===== src/rtl/laser310_ps2_keyboard.sv =====
// PS/2 set-2 keyboard receiver and LASER310 8x6 key matrix; KEY_DATA is the active-low column read.
// Define KEYBOARD_EXT_KEYS_EN to add cursor/ESC/backspace keys that map onto CTRL+key combinations.
`timescale 1ns/1ps
module laser310_ps2_keyboard #(
    parameter int FILTER_LEN     = 8,
    parameter int TIMEOUT_CYCLES = 10000
) (
    input  logic       CLK10MHZ,
    input  logic       RESET,
    input  logic       PS2_CLK,
    input  logic       PS2_DATA,
    input  logic [7:0] KEY_ADDR,
    output logic [5:0] KEY_DATA,
    output logic       RX_VALID,
    output logic [7:0] RX_CODE,
    output logic       FRAME_ERR
);

    localparam int FLT_W = $clog2(FILTER_LEN + 1);
    localparam int TMO_W = $clog2(TIMEOUT_CYCLES + 1);

    localparam int IDX_CTRL  = 1 * 6 + 2;
    localparam int IDX_SHIFT = 2 * 6 + 2;
    localparam int IDX_M     = 4 * 6 + 5;
    localparam int IDX_SPC   = 4 * 6 + 4;
    localparam int IDX_COMMA = 4 * 6 + 3;
    localparam int IDX_DOT   = 4 * 6 + 1;
    localparam int IDX_MINUS = 5 * 6 + 2;

    typedef enum logic [1:0] {
        ST_IDLE,
        ST_DATA,
        ST_PARITY,
        ST_STOP
    } rx_state_t;

    // {valid, row*6+col} for a matrix position
    function automatic logic [6:0] at(input int r, input int c);
        at = {1'b1, 6'(r * 6 + c)};
    endfunction

    logic [1:0]       clk_sync_q, dat_sync_q;
    logic [FLT_W-1:0] flt_cnt_q, flt_cnt_d;
    logic             flt_clk_q, flt_clk_d;
    logic             strobe;
    logic             bit_in;

    rx_state_t        state_q, state_d;
    logic [2:0]       bit_cnt_q, bit_cnt_d;
    logic [7:0]       shift_q, shift_d;
    logic             par_ok_q, par_ok_d;
    logic [TMO_W-1:0] tmo_q, tmo_d;
    logic [7:0]       rx_code_q, rx_code_d;
    logic             rx_valid_q, rx_valid_d;
    logic             frame_err_q, frame_err_d;

    logic             brk_q, brk_d;
    logic             ext_q, ext_d;
    logic [47:0]      pressed_q, pressed_d;
    logic             lshift_q, lshift_d;
    logic             rshift_q, rshift_d;
    logic [6:0]       key_map;
    logic             lsh_hit, rsh_hit;
`ifdef KEYBOARD_EXT_KEYS_EN
    logic [5:0]       ex_q, ex_d;
    logic [5:0]       ex_hit;
`endif
    logic [47:0]      view;
    logic [5:0]       col_acc;

    // Filtered clock flips only after FILTER_LEN consecutive disagreeing samples
    always_comb begin
        flt_cnt_d = flt_cnt_q;
        flt_clk_d = flt_clk_q;
        if (clk_sync_q[1] == flt_clk_q) begin
            flt_cnt_d = '0;
        end else if (flt_cnt_q == FLT_W'(FILTER_LEN - 1)) begin
            flt_clk_d = clk_sync_q[1];
            flt_cnt_d = '0;
        end else begin
            flt_cnt_d = flt_cnt_q + FLT_W'(1);
        end
    end

    assign strobe = flt_clk_q & ~flt_clk_d;
    assign bit_in = dat_sync_q[1];

    always_comb begin
        state_d     = state_q;
        bit_cnt_d   = bit_cnt_q;
        shift_d     = shift_q;
        par_ok_d    = par_ok_q;
        tmo_d       = '0;
        rx_code_d   = rx_code_q;
        rx_valid_d  = 1'b0;
        frame_err_d = 1'b0;
        if (state_q != ST_IDLE) begin
            tmo_d = strobe ? '0 : tmo_q + TMO_W'(1);
        end
        case (state_q)
            ST_IDLE: begin
                if (strobe) begin
                    if (!bit_in) begin
                        state_d   = ST_DATA;
                        bit_cnt_d = '0;
                    end else begin
                        frame_err_d = 1'b1;
                    end
                end
            end
            ST_DATA: begin
                if (strobe) begin
                    shift_d   = {bit_in, shift_q[7:1]};
                    bit_cnt_d = bit_cnt_q + 3'd1;
                    if (bit_cnt_q == 3'd7) state_d = ST_PARITY;
                end
            end
            ST_PARITY: begin
                if (strobe) begin
                    par_ok_d = ^{shift_q, bit_in};
                    state_d  = ST_STOP;
                end
            end
            ST_STOP: begin
                if (strobe) begin
                    state_d = ST_IDLE;
                    if (bit_in && par_ok_q) begin
                        rx_code_d  = shift_q;
                        rx_valid_d = 1'b1;
                    end else begin
                        frame_err_d = 1'b1;
                    end
                end
            end
            default: state_d = ST_IDLE;
        endcase
        // Keyboard went silent mid-frame: drop the partial byte
        if (state_q != ST_IDLE && !strobe && tmo_q == TMO_W'(TIMEOUT_CYCLES - 1)) begin
            state_d     = ST_IDLE;
            frame_err_d = 1'b1;
            tmo_d       = '0;
        end
    end

    always_comb begin
        key_map = '0;
        lsh_hit = 1'b0;
        rsh_hit = 1'b0;
`ifdef KEYBOARD_EXT_KEYS_EN
        ex_hit  = '0;
`endif
        if (!ext_q) begin
            case (rx_code_q)
                8'h2D: key_map = at(0, 5);
                8'h15: key_map = at(0, 4);
                8'h24: key_map = at(0, 3);
                8'h1D: key_map = at(0, 1);
                8'h2C: key_map = at(0, 0);
                8'h2B: key_map = at(1, 5);
                8'h1C: key_map = at(1, 4);
                8'h23: key_map = at(1, 3);
                8'h14: key_map = at(1, 2);
                8'h1B: key_map = at(1, 1);
                8'h34: key_map = at(1, 0);
                8'h2A: key_map = at(2, 5);
                8'h1A: key_map = at(2, 4);
                8'h21: key_map = at(2, 3);
                8'h22: key_map = at(2, 1);
                8'h32: key_map = at(2, 0);
                8'h25: key_map = at(3, 5);
                8'h16: key_map = at(3, 4);
                8'h26: key_map = at(3, 3);
                8'h1E: key_map = at(3, 1);
                8'h2E: key_map = at(3, 0);
                8'h3A: key_map = at(4, 5);
                8'h29: key_map = at(4, 4);
                8'h41: key_map = at(4, 3);
                8'h49: key_map = at(4, 1);
                8'h31: key_map = at(4, 0);
                8'h3D: key_map = at(5, 5);
                8'h45: key_map = at(5, 4);
                8'h3E: key_map = at(5, 3);
                8'h4E: key_map = at(5, 2);
                8'h46: key_map = at(5, 1);
                8'h36: key_map = at(5, 0);
                8'h3C: key_map = at(6, 5);
                8'h4D: key_map = at(6, 4);
                8'h43: key_map = at(6, 3);
                8'h5A: key_map = at(6, 2);
                8'h44: key_map = at(6, 1);
                8'h35: key_map = at(6, 0);
                8'h3B: key_map = at(7, 5);
                8'h4C: key_map = at(7, 4);
                8'h42: key_map = at(7, 3);
                8'h52: key_map = at(7, 2);
                8'h4B: key_map = at(7, 1);
                8'h33: key_map = at(7, 0);
                8'h12: lsh_hit = 1'b1;
                8'h59: rsh_hit = 1'b1;
`ifdef KEYBOARD_EXT_KEYS_EN
                8'h76: ex_hit[4] = 1'b1;
                8'h66: ex_hit[5] = 1'b1;
`endif
                default: ;
            endcase
        end else begin
            case (rx_code_q)
                8'h14: key_map = at(1, 2);
`ifdef KEYBOARD_EXT_KEYS_EN
                8'h6B: ex_hit[0] = 1'b1;
                8'h74: ex_hit[1] = 1'b1;
                8'h75: ex_hit[2] = 1'b1;
                8'h72: ex_hit[3] = 1'b1;
`endif
                default: ;
            endcase
        end
    end

    // Prefix bytes only set flags; any other byte consumes and clears them
    always_comb begin
        brk_d     = brk_q;
        ext_d     = ext_q;
        pressed_d = pressed_q;
        lshift_d  = lshift_q;
        rshift_d  = rshift_q;
`ifdef KEYBOARD_EXT_KEYS_EN
        ex_d      = ex_q;
`endif
        if (rx_valid_q) begin
            if (rx_code_q == 8'hF0) begin
                brk_d = 1'b1;
            end else if (rx_code_q == 8'hE0) begin
                ext_d = 1'b1;
            end else begin
                if (key_map[6]) pressed_d[key_map[5:0]] = ~brk_q;
                if (lsh_hit) lshift_d = ~brk_q;
                if (rsh_hit) rshift_d = ~brk_q;
`ifdef KEYBOARD_EXT_KEYS_EN
                ex_d = brk_q ? (ex_q & ~ex_hit) : (ex_q | ex_hit);
`endif
                brk_d = 1'b0;
                ext_d = 1'b0;
            end
        end
    end

    always_comb begin
        view            = pressed_q;
        view[IDX_SHIFT] = lshift_q | rshift_q;
`ifdef KEYBOARD_EXT_KEYS_EN
        if (|ex_q)               view[IDX_CTRL]  = 1'b1;
        if (ex_q[0] | ex_q[5])   view[IDX_M]     = 1'b1;
        if (ex_q[1])             view[IDX_COMMA] = 1'b1;
        if (ex_q[2])             view[IDX_DOT]   = 1'b1;
        if (ex_q[3])             view[IDX_SPC]   = 1'b1;
        if (ex_q[4])             view[IDX_MINUS] = 1'b1;
`endif
        col_acc = '0;
        for (int r = 0; r < 8; r++) begin
            if (!KEY_ADDR[r]) col_acc = col_acc | view[r*6 +: 6];
        end
    end

    assign KEY_DATA  = ~col_acc;
    assign RX_VALID  = rx_valid_q;
    assign RX_CODE   = rx_code_q;
    assign FRAME_ERR = frame_err_q;

    always_ff @(negedge CLK10MHZ) begin
        if (RESET) begin
            clk_sync_q  <= 2'b11;
            dat_sync_q  <= 2'b11;
            flt_cnt_q   <= '0;
            flt_clk_q   <= 1'b1;
            state_q     <= ST_IDLE;
            bit_cnt_q   <= '0;
            shift_q     <= '0;
            par_ok_q    <= 1'b0;
            tmo_q       <= '0;
            rx_code_q   <= '0;
            rx_valid_q  <= 1'b0;
            frame_err_q <= 1'b0;
            brk_q       <= 1'b0;
            ext_q       <= 1'b0;
            pressed_q   <= '0;
            lshift_q    <= 1'b0;
            rshift_q    <= 1'b0;
`ifdef KEYBOARD_EXT_KEYS_EN
            ex_q        <= '0;
`endif
        end else begin
            clk_sync_q  <= {clk_sync_q[0], PS2_CLK};
            dat_sync_q  <= {dat_sync_q[0], PS2_DATA};
            flt_cnt_q   <= flt_cnt_d;
            flt_clk_q   <= flt_clk_d;
            state_q     <= state_d;
            bit_cnt_q   <= bit_cnt_d;
            shift_q     <= shift_d;
            par_ok_q    <= par_ok_d;
            tmo_q       <= tmo_d;
            rx_code_q   <= rx_code_d;
            rx_valid_q  <= rx_valid_d;
            frame_err_q <= frame_err_d;
            brk_q       <= brk_d;
            ext_q       <= ext_d;
            pressed_q   <= pressed_d;
            lshift_q    <= lshift_d;
            rshift_q    <= rshift_d;
`ifdef KEYBOARD_EXT_KEYS_EN
            ex_q        <= ex_d;
`endif
        end
    end

endmodule


===== config.mk =====
export PLATFORM = ihp-sg13g2
export DESIGN_NAME = laser310_ps2_keyboard
export DESIGN_NICKNAME = d
export VERILOG_FILES = /design/src/rtl/laser310_ps2_keyboard.sv
export SDC_FILE = /design/constraint.sdc
export NUM_CORES = 1
export LEC_CHECK = 0
export BUFFER_PORTS_ARGS = -buffer_cell sg13g2_buf_4
export CORE_ASPECT_RATIO = 0.8
export CORE_MARGIN = 20
export CORE_UTILIZATION = 55
export DETAILED_ROUTE_END_ITERATION = 6
export GPL_TIMING_DRIVEN = 1
export PLACE_DENSITY = 0.82
export SYNTH_ARGS = -nofsm -noshare
export SYNTH_HDL_FRONTEND = slang
export SYNTH_SLANG_ARGS = --single-unit

===== constraint.sdc =====
create_clock -name CLK10MHZ -period 1.7 [get_ports CLK10MHZ]
set_input_delay 0.34 -clock CLK10MHZ [delete_from_list [all_inputs] [get_ports CLK10MHZ]]
set_output_delay 0.34 -clock CLK10MHZ [all_outputs]
set_load 0.005 [all_outputs]

===== ihp-sg13g2_excerpts/config.mk =====
# Some lines of ihp-sg13g2/config.mk
# The design's config.mk overrides what is set with ?=.
export DONT_USE_CELLS += \
sg13g2_lgcp_1 \
sg13g2_sighold \
sg13g2_slgcp_1 \
sg13g2_dfrbp_2
export IO_PLACER_V ?= Metal2
export IO_PLACER_H ?= Metal3
export CORE_MARGIN ?= 17.5
export PLACE_DENSITY ?= 0.65
export MIN_ROUTING_LAYER    ?= Metal2
export MAX_ROUTING_LAYER    ?= Metal5

===== ihp-sg13g2_excerpts/tech.lef =====
# Some lines of ihp-sg13g2/lef/sg13g2_tech.lef
LAYER Metal1
  TYPE ROUTING ;
  DIRECTION HORIZONTAL ;
  PITCH 0.42 ;
  WIDTH 0.16 ;
END Metal1
LAYER Metal2
  TYPE ROUTING ;
  DIRECTION VERTICAL ;
  PITCH 0.48 ;
  WIDTH 0.20 ;
END Metal2
LAYER Metal3
  TYPE ROUTING ;
  DIRECTION HORIZONTAL ;
  PITCH 0.42 ;
  WIDTH 0.20 ;
END Metal3
LAYER Metal4
  TYPE ROUTING ;
  DIRECTION VERTICAL ;
  PITCH 0.48 ;
  WIDTH 0.20 ;
END Metal4
LAYER Metal5
  TYPE ROUTING ;
  DIRECTION HORIZONTAL ;
  PITCH 0.42 ;
  WIDTH 0.20 ;
END Metal5
# Some lines of ihp-sg13g2/lef/sg13g2_stdcell.lef
SITE CoreSite
  CLASS CORE ;
  SIZE 0.48 BY 3.78 ;
END CoreSite

===== ihp-sg13g2_excerpts/setRC.tcl =====
# Some lines of ihp-sg13g2/setRC.tcl
# kohm/um and pF/um, for estimates until the routed wires are extracted.
set_layer_rc -layer Metal2 -resistance 2.53519E-03 -capacitance 1.69121E-04
set_layer_rc -layer Metal3 -resistance 1.54329E-03 -capacitance 1.82832E-04
set_layer_rc -layer Metal4 -resistance 6.31424E-04 -capacitance 1.66454E-04
set_layer_rc -layer Metal5 -resistance 6.84051E-04 -capacitance 8.57431E-05
set_wire_rc -signal -resistance 2.07259E-03 -capacitance 1.73072E-04
set_wire_rc -clock -resistance 2.48603E-03 -capacitance 1.44812E-04

===== ihp-sg13g2_excerpts/cells.lib =====
/* An excerpt, not the whole library; the values are those that the flow read. It holds, for a
   selection of cell families, the type with the most total area after synthesis (run 1). Everything
   else is left out. */
/* ihp-sg13g2/lib/sg13g2_stdcell_typ_1p20V_25C.lib */
library (sg13g2_stdcell_typ_1p20V_25C) {
  delay_model : table_lookup;
  capacitive_load_unit (1,pf);
  leakage_power_unit : "1pW";
  time_unit : "1ns";
  voltage_unit : "1V";
  input_threshold_pct_fall : 50;
  input_threshold_pct_rise : 50;
  nom_temperature : 25;
  nom_voltage : 1.2;
  output_threshold_pct_fall : 50;
  output_threshold_pct_rise : 50;
  slew_lower_threshold_pct_fall : 20;
  slew_lower_threshold_pct_rise : 20;
  slew_upper_threshold_pct_fall : 80;
  slew_upper_threshold_pct_rise : 80;
  operating_conditions (sg13g2_stdcell_typ_1p20V_25C) {
    process : 1;
    temperature : 25;
    voltage : 1.2;
  }
  cell (sg13g2_a21oi_1) {
    area : 9.072;
    cell_leakage_power : 114.477;
    pin (Y) {
      direction : "output";
      function : "!((A1*A2)+B1)";
      max_capacitance : 0.3;
    }
    pin (A1) {
      direction : "input";
      capacitance : 0.00301392;
    }
    pin (A2) {
      direction : "input";
      capacitance : 0.00304949;
    }
    pin (B1) {
      direction : "input";
      capacitance : 0.00287829;
    }
  }
  cell (sg13g2_dfrbpq_1) {
    area : 48.9888;
    cell_leakage_power : 510.516;
    pin (Q) {
      direction : "output";
      function : "IQ";
      max_capacitance : 0.3;
    }
    pin (CLK) {
      direction : "input";
      capacitance : 0.00276968;
    }
    pin (D) {
      direction : "input";
      capacitance : 0.00141962;
    }
    pin (RESET_B) {
      direction : "input";
      capacitance : 0.00508666;
    }
    ff (IQ,IQN) {
      clear : "RESET_B'";
      clocked_on : "CLK";
      next_state : "D";
    }
  }
  cell (sg13g2_mux2_1) {
    area : 18.144;
    cell_leakage_power : 246.339;
    pin (X) {
      direction : "output";
      function : "(!S*A0)+(S*A1)";
      max_capacitance : 0.3;
    }
    pin (A0) {
      direction : "input";
      capacitance : 0.00278055;
    }
    pin (A1) {
      direction : "input";
      capacitance : 0.00288461;
    }
    pin (S) {
      direction : "input";
      capacitance : 0.00505031;
    }
  }
  cell (sg13g2_nor3_1) {
    area : 9.072;
    cell_leakage_power : 95.0841;
    pin (Y) {
      direction : "output";
      function : "!(A+B+C)";
      max_capacitance : 0.3;
    }
    pin (A) {
      direction : "input";
      capacitance : 0.00301098;
    }
    pin (B) {
      direction : "input";
      capacitance : 0.00302226;
    }
    pin (C) {
      direction : "input";
      capacitance : 0.00289876;
    }
  }
}

After elaboration in Yosys (flattened, before gate mapping)
Cells that the tools add are included.
Operators by class
  add/subtract/negate cells: 3
  magnitude comparators: 2
  eq/ne operators: 62
  multiplexer cells: 41
  bitwise gates (word level): 17
  reduce and logical (&&, ||, !) cells: 23
Operators by type and width (number)
  7-bit one-hot mux with 44 select lines: 1
  8-bit by 6-bit equality test with 1-bit output, second input constant: 23
  8-bit by 7-bit equality test with 1-bit output, second input constant: 14
  8-bit by 5-bit equality test with 1-bit output, second input constant: 9
  48-bit bitwise mux: 1
  6-bit two-way mux: 8
  6-bit OR: 7
  8-bit equality test, second input constant: 2
  1-bit two-way mux: 16
  4-bit AND reduction: 4
  14-bit by 1-bit adder with 14-bit output, second input constant: 1
  14-bit equality test, second input constant: 1
  7-bit two-way mux: 2
  2-bit != test, second input constant: 7
  2-bit two-way mux: 6
  3-bit two-way mux: 3
  9-bit XOR reduction: 1
  2-bit one-hot mux with 4 select lines: 1
  2-bit AND reduction: 4
  6-bit by 7-bit less-than comparator with 1-bit output, second input constant: 1
  1-bit inverter: 7
  1-bit demux with 6-bit select: 1
  6-bit by 1-bit >= comparator with 1-bit output, second input constant: 1
  6-bit inverter: 1
  other kinds (20): 26
Word-level totals
  flip-flop bits (word level): 99
  input bits: 12
  output and inout bits: 16
  logic and storage cells: 165

Logic depth before layout (Yosys ltp)
Gate-level depths: netlist (run 1).
  word-level depth: 16
  gate-level depth with buffers: 14
  depth with buffers taken out: 8

The excerpt's cells in the synthesized netlist (run 1)
Cells by type
  dfrbpq_1: number 95, area 4653.9 um^2
  nor3_1: number 58, area 526.2 um^2
  a21oi_1: number 55, area 499.0 um^2
  mux2_1: number 26, area 471.7 um^2
  types not in the excerpt (33): number 453, area 4306.3 um^2
  total: number 687, area 10457.1 um^2

==> results.json, run 1 <==
{
  "cts_tree": "done",
  "yosys_warnings": 1,
  "worst-setup-path-type": "flop to flop",
  "diodes": 0,
  "die_y_um": 163,
  "detailed_place_hpwl_mm": 18.0,
  "grt_pass1_wl_mm": 55.4,
  "leakage_nw": 286,
  "grt.overflow.total": 0,
  "nNetsFinal": 1187,
  "violations": "DRC, fanout limit, setup timing",
  "ys.flop_type": "dfrbpq_1",
  "min_period_over_period_pct": 142,
  "wl_metal2_mm": 17.6,
  "drt_iter0_drc": 1465,
  "layout_min_cycle_time_ns": 2.42,
  "coreArea_mm2": 0.0180,
  "grt_max_degree": 17,
  "critPathCaptureType": "flop",
  "slew-limit-headroom_pct": 87.4,
  "cp.arrival_ns": 3.44,
  "skew_ns": 0.0963,
  "cts_buffers": 17,
  "synth_area_leaders": "dfrbpq_1 (45%), nor3_1 (5.0%), a21oi_1 (4.8%)",
  "io_pins": 28,
  "num_tap_cells": 0,
  "drc": 11,
  "tightest_slew_ns": 0.316,
  "h-tree-depth": 4,
  "path_clk_slew_ns": 0.07,
  "area_growth_pct": 57.2,
  "die_w_um": 194,
  "clockRootBuffer": "buf_8",
  "die_area_mm2": 0.0317,
  "dr_wl_metal3_mm": 16.8,
  "initial_core_util_pct": 58.1,
  "final_util_pct": 91.3,
  "gp_congestion": 0.516,
  "drive_gt1_share_pct": 27.8,
  "layout_common_cells": "buf_1 (187), inv_1 (117), tiehi (95)",
  "finalSetupViolations": 59,
  "p_per_area_mw_per_mm2": 371,
  "path_max_fanout": 6,
  "ant_nets": 0,
  "routedWlPerCell_um": 38.8,
  "synthDistinctLibCells": 37,
  "grt.total_usage_pct": 15.7,
  "hold_viol_final": 0,
  "yosys.area.top_type": "dfrbpq_1",
  "wl_metal4_mm": 10.3,
  "cts_hold_buffers": 0,
  "placementRows": 31,
  "worstSetupStartpointType": "flop",
  "vias_per_cell": 7.39,
  "clk_latency_ns": 0.39,
  "cts_sinks": 95,
  "required_ns": 2.72,
  "finalSetupTns_ns": -27.43,
  "antenna_found_initial": 0,
  "avgSynthCellArea_um2": 15.2,
  "rsz0062_at_grt": "yes",
  "fmax_mhz": 414,
  "ir_worst_vdd_mv": 6.33,
  "grt_pass1_vias": 7361,
  "hold_class": "flop to flop",
  "routed_wl_mm": 45.5,
  "ys_seq_area_share_pct": 44.5,
  "syn_area_mm2": 0.0105,
  "clk_path_buf_depth": 2,
  "final_common_cell": "buf_1",
  "yosysTopAreaCellShare_pct": 44.5,
  "drv_fanout": 1,
  "io_buffers": 27,
  "cap_violations": 0,
  "synth-seq-cells": 95,
  "dr_total_vias": 8674,
  "synth_cells": 687,
  "outcome": "finished, violations left",
  "drv_slew": 0,
  "setup_ws_ns": -0.716,
  "drt-pass1-iter-count": 7
}
## per-stage QoR
stage	hold WS [ns]	area, um2	worst slack, ns	power (mW)	cells
2_1_floorplan	0.266	11300	-0.0334	3.35	781
3_3_place_gp	0.272	12800	-0.139	3.39	950
3_5_place_dp	0.271	12800	-0.200	3.40	950
4_1_cts	0.274	15600	-0.477	5.77	1121
5_1_grt	0.302	16400	-0.661	6.23	1174
6_report	0.292	16400	-0.716	6.11	1174
## state kept, by name, indices dropped and copies added (netlist names), 2 cells and up
register	flops
tmo_q	14
shift_q	8
bit_cnt_q	3
pressed_q	44
dat_sync_q	2
state_q	2
flt_cnt_q	4
clk_sync_q	2
RX_CODE	8
## synth_stat cells (2+ instances only)
cell,n
a21oi_1,55
nand2_1,62
nor2_2,2
nor3_1,58
or3_1,2
nor4_2,2
mux2_1,26
xor2_1,12
xnor2_1,15
and3_1,12
nor4_1,11
nand2b_1,19
nand3_1,32
buf_2,12
or4_1,2
inv_1,25
or2_1,8
nand3b_1,6
nor2_1,56
nor3_2,4
buf_4,6
a22oi_1,30
buf_8,5
nand4_1,10
a221oi_1,2
buf_1,30
and4_1,8
dfrbpq_1,95
and2_1,9
o21ai_1,31
nor2b_1,34
## final cells by class
| class | count | area, um2 |
|---|---|---|
| clock inverter | 96 | 523 |
| multi-input combinational | 513 | 5850 |
| sequential | 95 | 4690 |
| tie | 95 | 689 |
| clock buffer | 17 | 749 |
| inverter | 24 | 147 |
| timing repair buffer | 334 | 3790 |
| fill | 384 | 1560 |
## worst paths after layout
| kind | start | endpoint | slack [ns] | cells after the start |
|---|---|---|---|---|
| setup / recovery | RX_CODE[5] | pressed_q[44] | -0.72 | 12 |
| hold / removal | dat_sync_q[0] | dat_sync_q[1] | 0.29 | 1 |
| setup reg to reg | RX_CODE[5] | pressed_q[44] | -0.72 | 12 |
| hold reg to reg | dat_sync_q[0] | dat_sync_q[1] | 0.29 | 1 |
## logic make-up (layout without fill, tap and decap cells)
kind of cell	count (synthesis)	count (layout)	synth area share [%]
buf+inv	78	471	6.39
other cells	1	95	0.0694
compound gates	120	120	11.1
mux	26	26	4.51
flops	95	95	44.5
simple gates	340	340	29.7
xor+xnor	27	27	3.75
## metal layers
| metal | GRT usage (%) | vias up | part of all wire [%] |
|---|---|---|---|
| Metal1 | - | 3343 | - |
| Metal2 | 41.1 | 3922 | 39 |
| Metal3 | 20.9 | 1289 | 37 |
| Metal4 | 3.36 | 120 | 23 |
| Metal5 | 0.112 | - | 1.9 |
## worst max-delay path, stage by stage, from the launching register on
cell      delay (ns)
dfrbpq_2        0.24
buf_1           0.11
nand3b_1        0.24
nor2_2          0.20
buf_1           0.12
a22oi_1         0.12
o21ai_1         0.26
or3_1           0.22
buf_2           0.12
and3_2          0.22
buf_8           0.11
nand3_1         0.10
a21oi_1         0.12
## power breakdown
part / internal, mW / switching (mW)
logic: 0.0407 / 0.0979
registers: 3.01 / 0.00363
clock network: 1.60 / 1.35
total: 4.65 / 1.45
## what timing repair did
action                                  in CTS  in global routing
pin swaps                                   64                 91
resized for setup                          173                 95
setup buffers                               62                 68
endpoints found under the setup margin      59                 77
No activity file was read; power rests on OpenSTA's default activity.
==> run 2, diff against run 1 <==
- PLACE_DENSITY: 0.82 -> 0.78
==> run 2 against run 1 <==
The flow finishes with violations (fanout limit, setup timing). Clock skew fell by 0.059 ns. Sequential share of layout area grew 0.67 points. Via count down 2.8%. Routed wire length is 5.9% lower. Total power hardly changed. Setup slack gained 0.14 ns. Largest cell class unchanged.
==> results.json, run 2 (synthesis results as in run 1) <==
{
  "outcome": "finished, violations left",
  "violations": "fanout limit, setup timing",
  "critPathBufInv": 1,
  "hold_viol_final": 0,
  "coreArea_mm2": 0.0180,
  "largest-register": "pressed_q",
  "initial_core_util_pct": 58.1,
  "grt.total_usage_pct": 14.2,
  "gp_congestion": 0.536,
  "nNetsFinal": 1163,
  "largest_register_ffs": 44,
  "grt.overflow.total": 0,
  "clk_path_buf_depth": 2,
  "rsz0062_at_grt": "yes",
  "path_clk_slew_ns": 0.04,
  "setup_ws_ns": -0.578,
  "ir_worst_vdd_mv": 27.1,
  "reg_top3": "pressed_q x44, tmo_q x14",
  "area_growth_pct": 53.8,
  "cpLargestDelayFamily": "compound AO/OA/AOI/OAI gates",
  "finalSetupTns_ns": -19.31,
  "cts_sinks": 95,
  "skew_ns": 0.0369,
  "layout_common_cells": "buf_1 (179), inv_1 (116), tiehi (95)",
  "detailed_place_hpwl_mm": 17.9,
  "hold_end": "bit_cnt_q[2]",
  "worst-r2r-cell-count": 14,
  "holdPathStages": 2,
  "drv_fanout": 1,
  "clockRootBuffer": "buf_8",
  "grt_pass1_vias": 7153,
  "final_common_cell": "buf_1",
  "clk_latency_ns": 0.34,
  "placementRows": 31,
  "die_w_um": 194,
  "tightest_slew_ns": 0.377,
  "worstSetupStartpointType": "flop",
  "nFillCells": 423,
  "cpPeakStageDelay_ns": 0.22,
  "worst-setup-path-type": "flop to output pin",
  "routedWlPerCell_um": 37.3,
  "cp.arrival_ns": 1.94,
  "cts_tree": "done",
  "multi_input_area_mm2": 0.00577,
  "power.total_mw": 6.11,
  "min-delay-start": "bit_cnt_q[2]",
  "dr_total_vias": 8428,
  "path_max_fanout": 2,
  "die_y_um": 163,
  "drt_iter0_drc": 1224,
  "r2r_setup_slack_ns": -0.43,
  "drv_slew": 0,
  "drt-pass1-iter-count": 5,
  "finalSetupViolations": 60,
  "cpMaxStageDelayCell": "dfrbpq_1",
  "diodes": 0,
  "hold_class": "flop to flop",
  "critPathCaptureType": "output pin",
  "regToRegEndpoint": "pressed_q[35]",
  "p_per_area_mw_per_mm2": 380,
  "antenna_found_initial": 0,
  "seqCellArea_mm2": 0.00470,
  "grt_max_degree": 17,
  "grt_pass1_wl_mm": 51.4,
  "whs_ns": 0.303,
  "cts_buffers": 17,
  "vias_per_cell": 7.33,
  "worstPathCellList": "o21ai_1 -> nand2_1 -> a221oi_1 -> buf_4",
  "required_ns": 1.36,
  "drc": 0,
  "h-tree-depth": 4,
  "leakage_nw": 299,
  "num_tap_cells": 0,
  "cap_violations": 0,
  "cts_hold_buffers": 0,
  "r2r_start": "RX_CODE[4]",
  "slew-limit-headroom_pct": 85.0,
  "io_pins": 28,
  "place_ws_ns": -0.168,
  "die_area_mm2": 0.0317,
  "drive_gt1_share_pct": 26.2,
  "ant_nets": 0,
  "routed_wl_mm": 42.8,
  "io_buffers": 27
}
-- run 2: changes by cell type in the layout (fill, tap and decap cells not counted), moves of 4 or more --
cell | before | now
buf_1 | 187 | 179
buf_4 | 26 | 33
nand2_2 | 11 | 7
nand2_1 | 52 | 56
buf_2 | 61 | 42
-- run 2: area by class of cell --
type                       instances  area share, %
inverter                          24          0.925
timing repair buffer             310           21.8
multi-input combinational        513           35.9
tie                               95           4.29
clock inverter                    96           3.25
clock buffer                      17           4.66
sequential                        95           29.2
-- run 2: worst min-delay path, cell delays in order (launching register included) --
cell	delay [ns]
dfrbpq_1	0.17
inv_1	0.03
a221oi_1	0.06
-- run 2: report_power, final --
group | internal (mW) | total, mW | switching (mW)
registers | 3.01 | 3.02 | 0.00355
logic | 0.0394 | 0.134 | 0.0947
clock network | 1.59 | 2.95 | 1.36
total | 4.65 | 6.11 | 1.46
-- run 2: worst max path at each step --
stage | from | end | depth (start not counted)
floorplan | RESET | tmo_q[8] | 6
global placement | RESET | pressed_q[4] | 5
detailed placement | RX_CODE[5] | pressed_q[43] | 10
CTS | lshift_q | KEY_DATA[2] | 4
global route | rshift_q | KEY_DATA[2] | 4
finish | rshift_q | KEY_DATA[2] | 4
-- run 2: routing by layer --
layer	global-route usage, %	vias to the layer above	routed length, um
Metal5	0.225	-	548
Metal4	2.98	90	9400
Metal3	19.3	1198	15900
Metal2	36.5	3839	16900
Metal1	-	3301	-
-- run 2: per-stage QoR --
step	area, um2	std cells	utilization (%)
finish	16100	1150	89.4
global route	16100	1150	89.4
CTS	15200	1109	84.2
detailed placement	12800	946	70.9
global placement	12800	946	70.9
floorplan	11300	781	-
-- run 2: repair_timing --
action | in CTS | in global routing
setup buffers | 54 | 48
resized for setup | 121 | 116
endpoints found under the setup margin | 59 | 69
pin swaps | 53 | 67
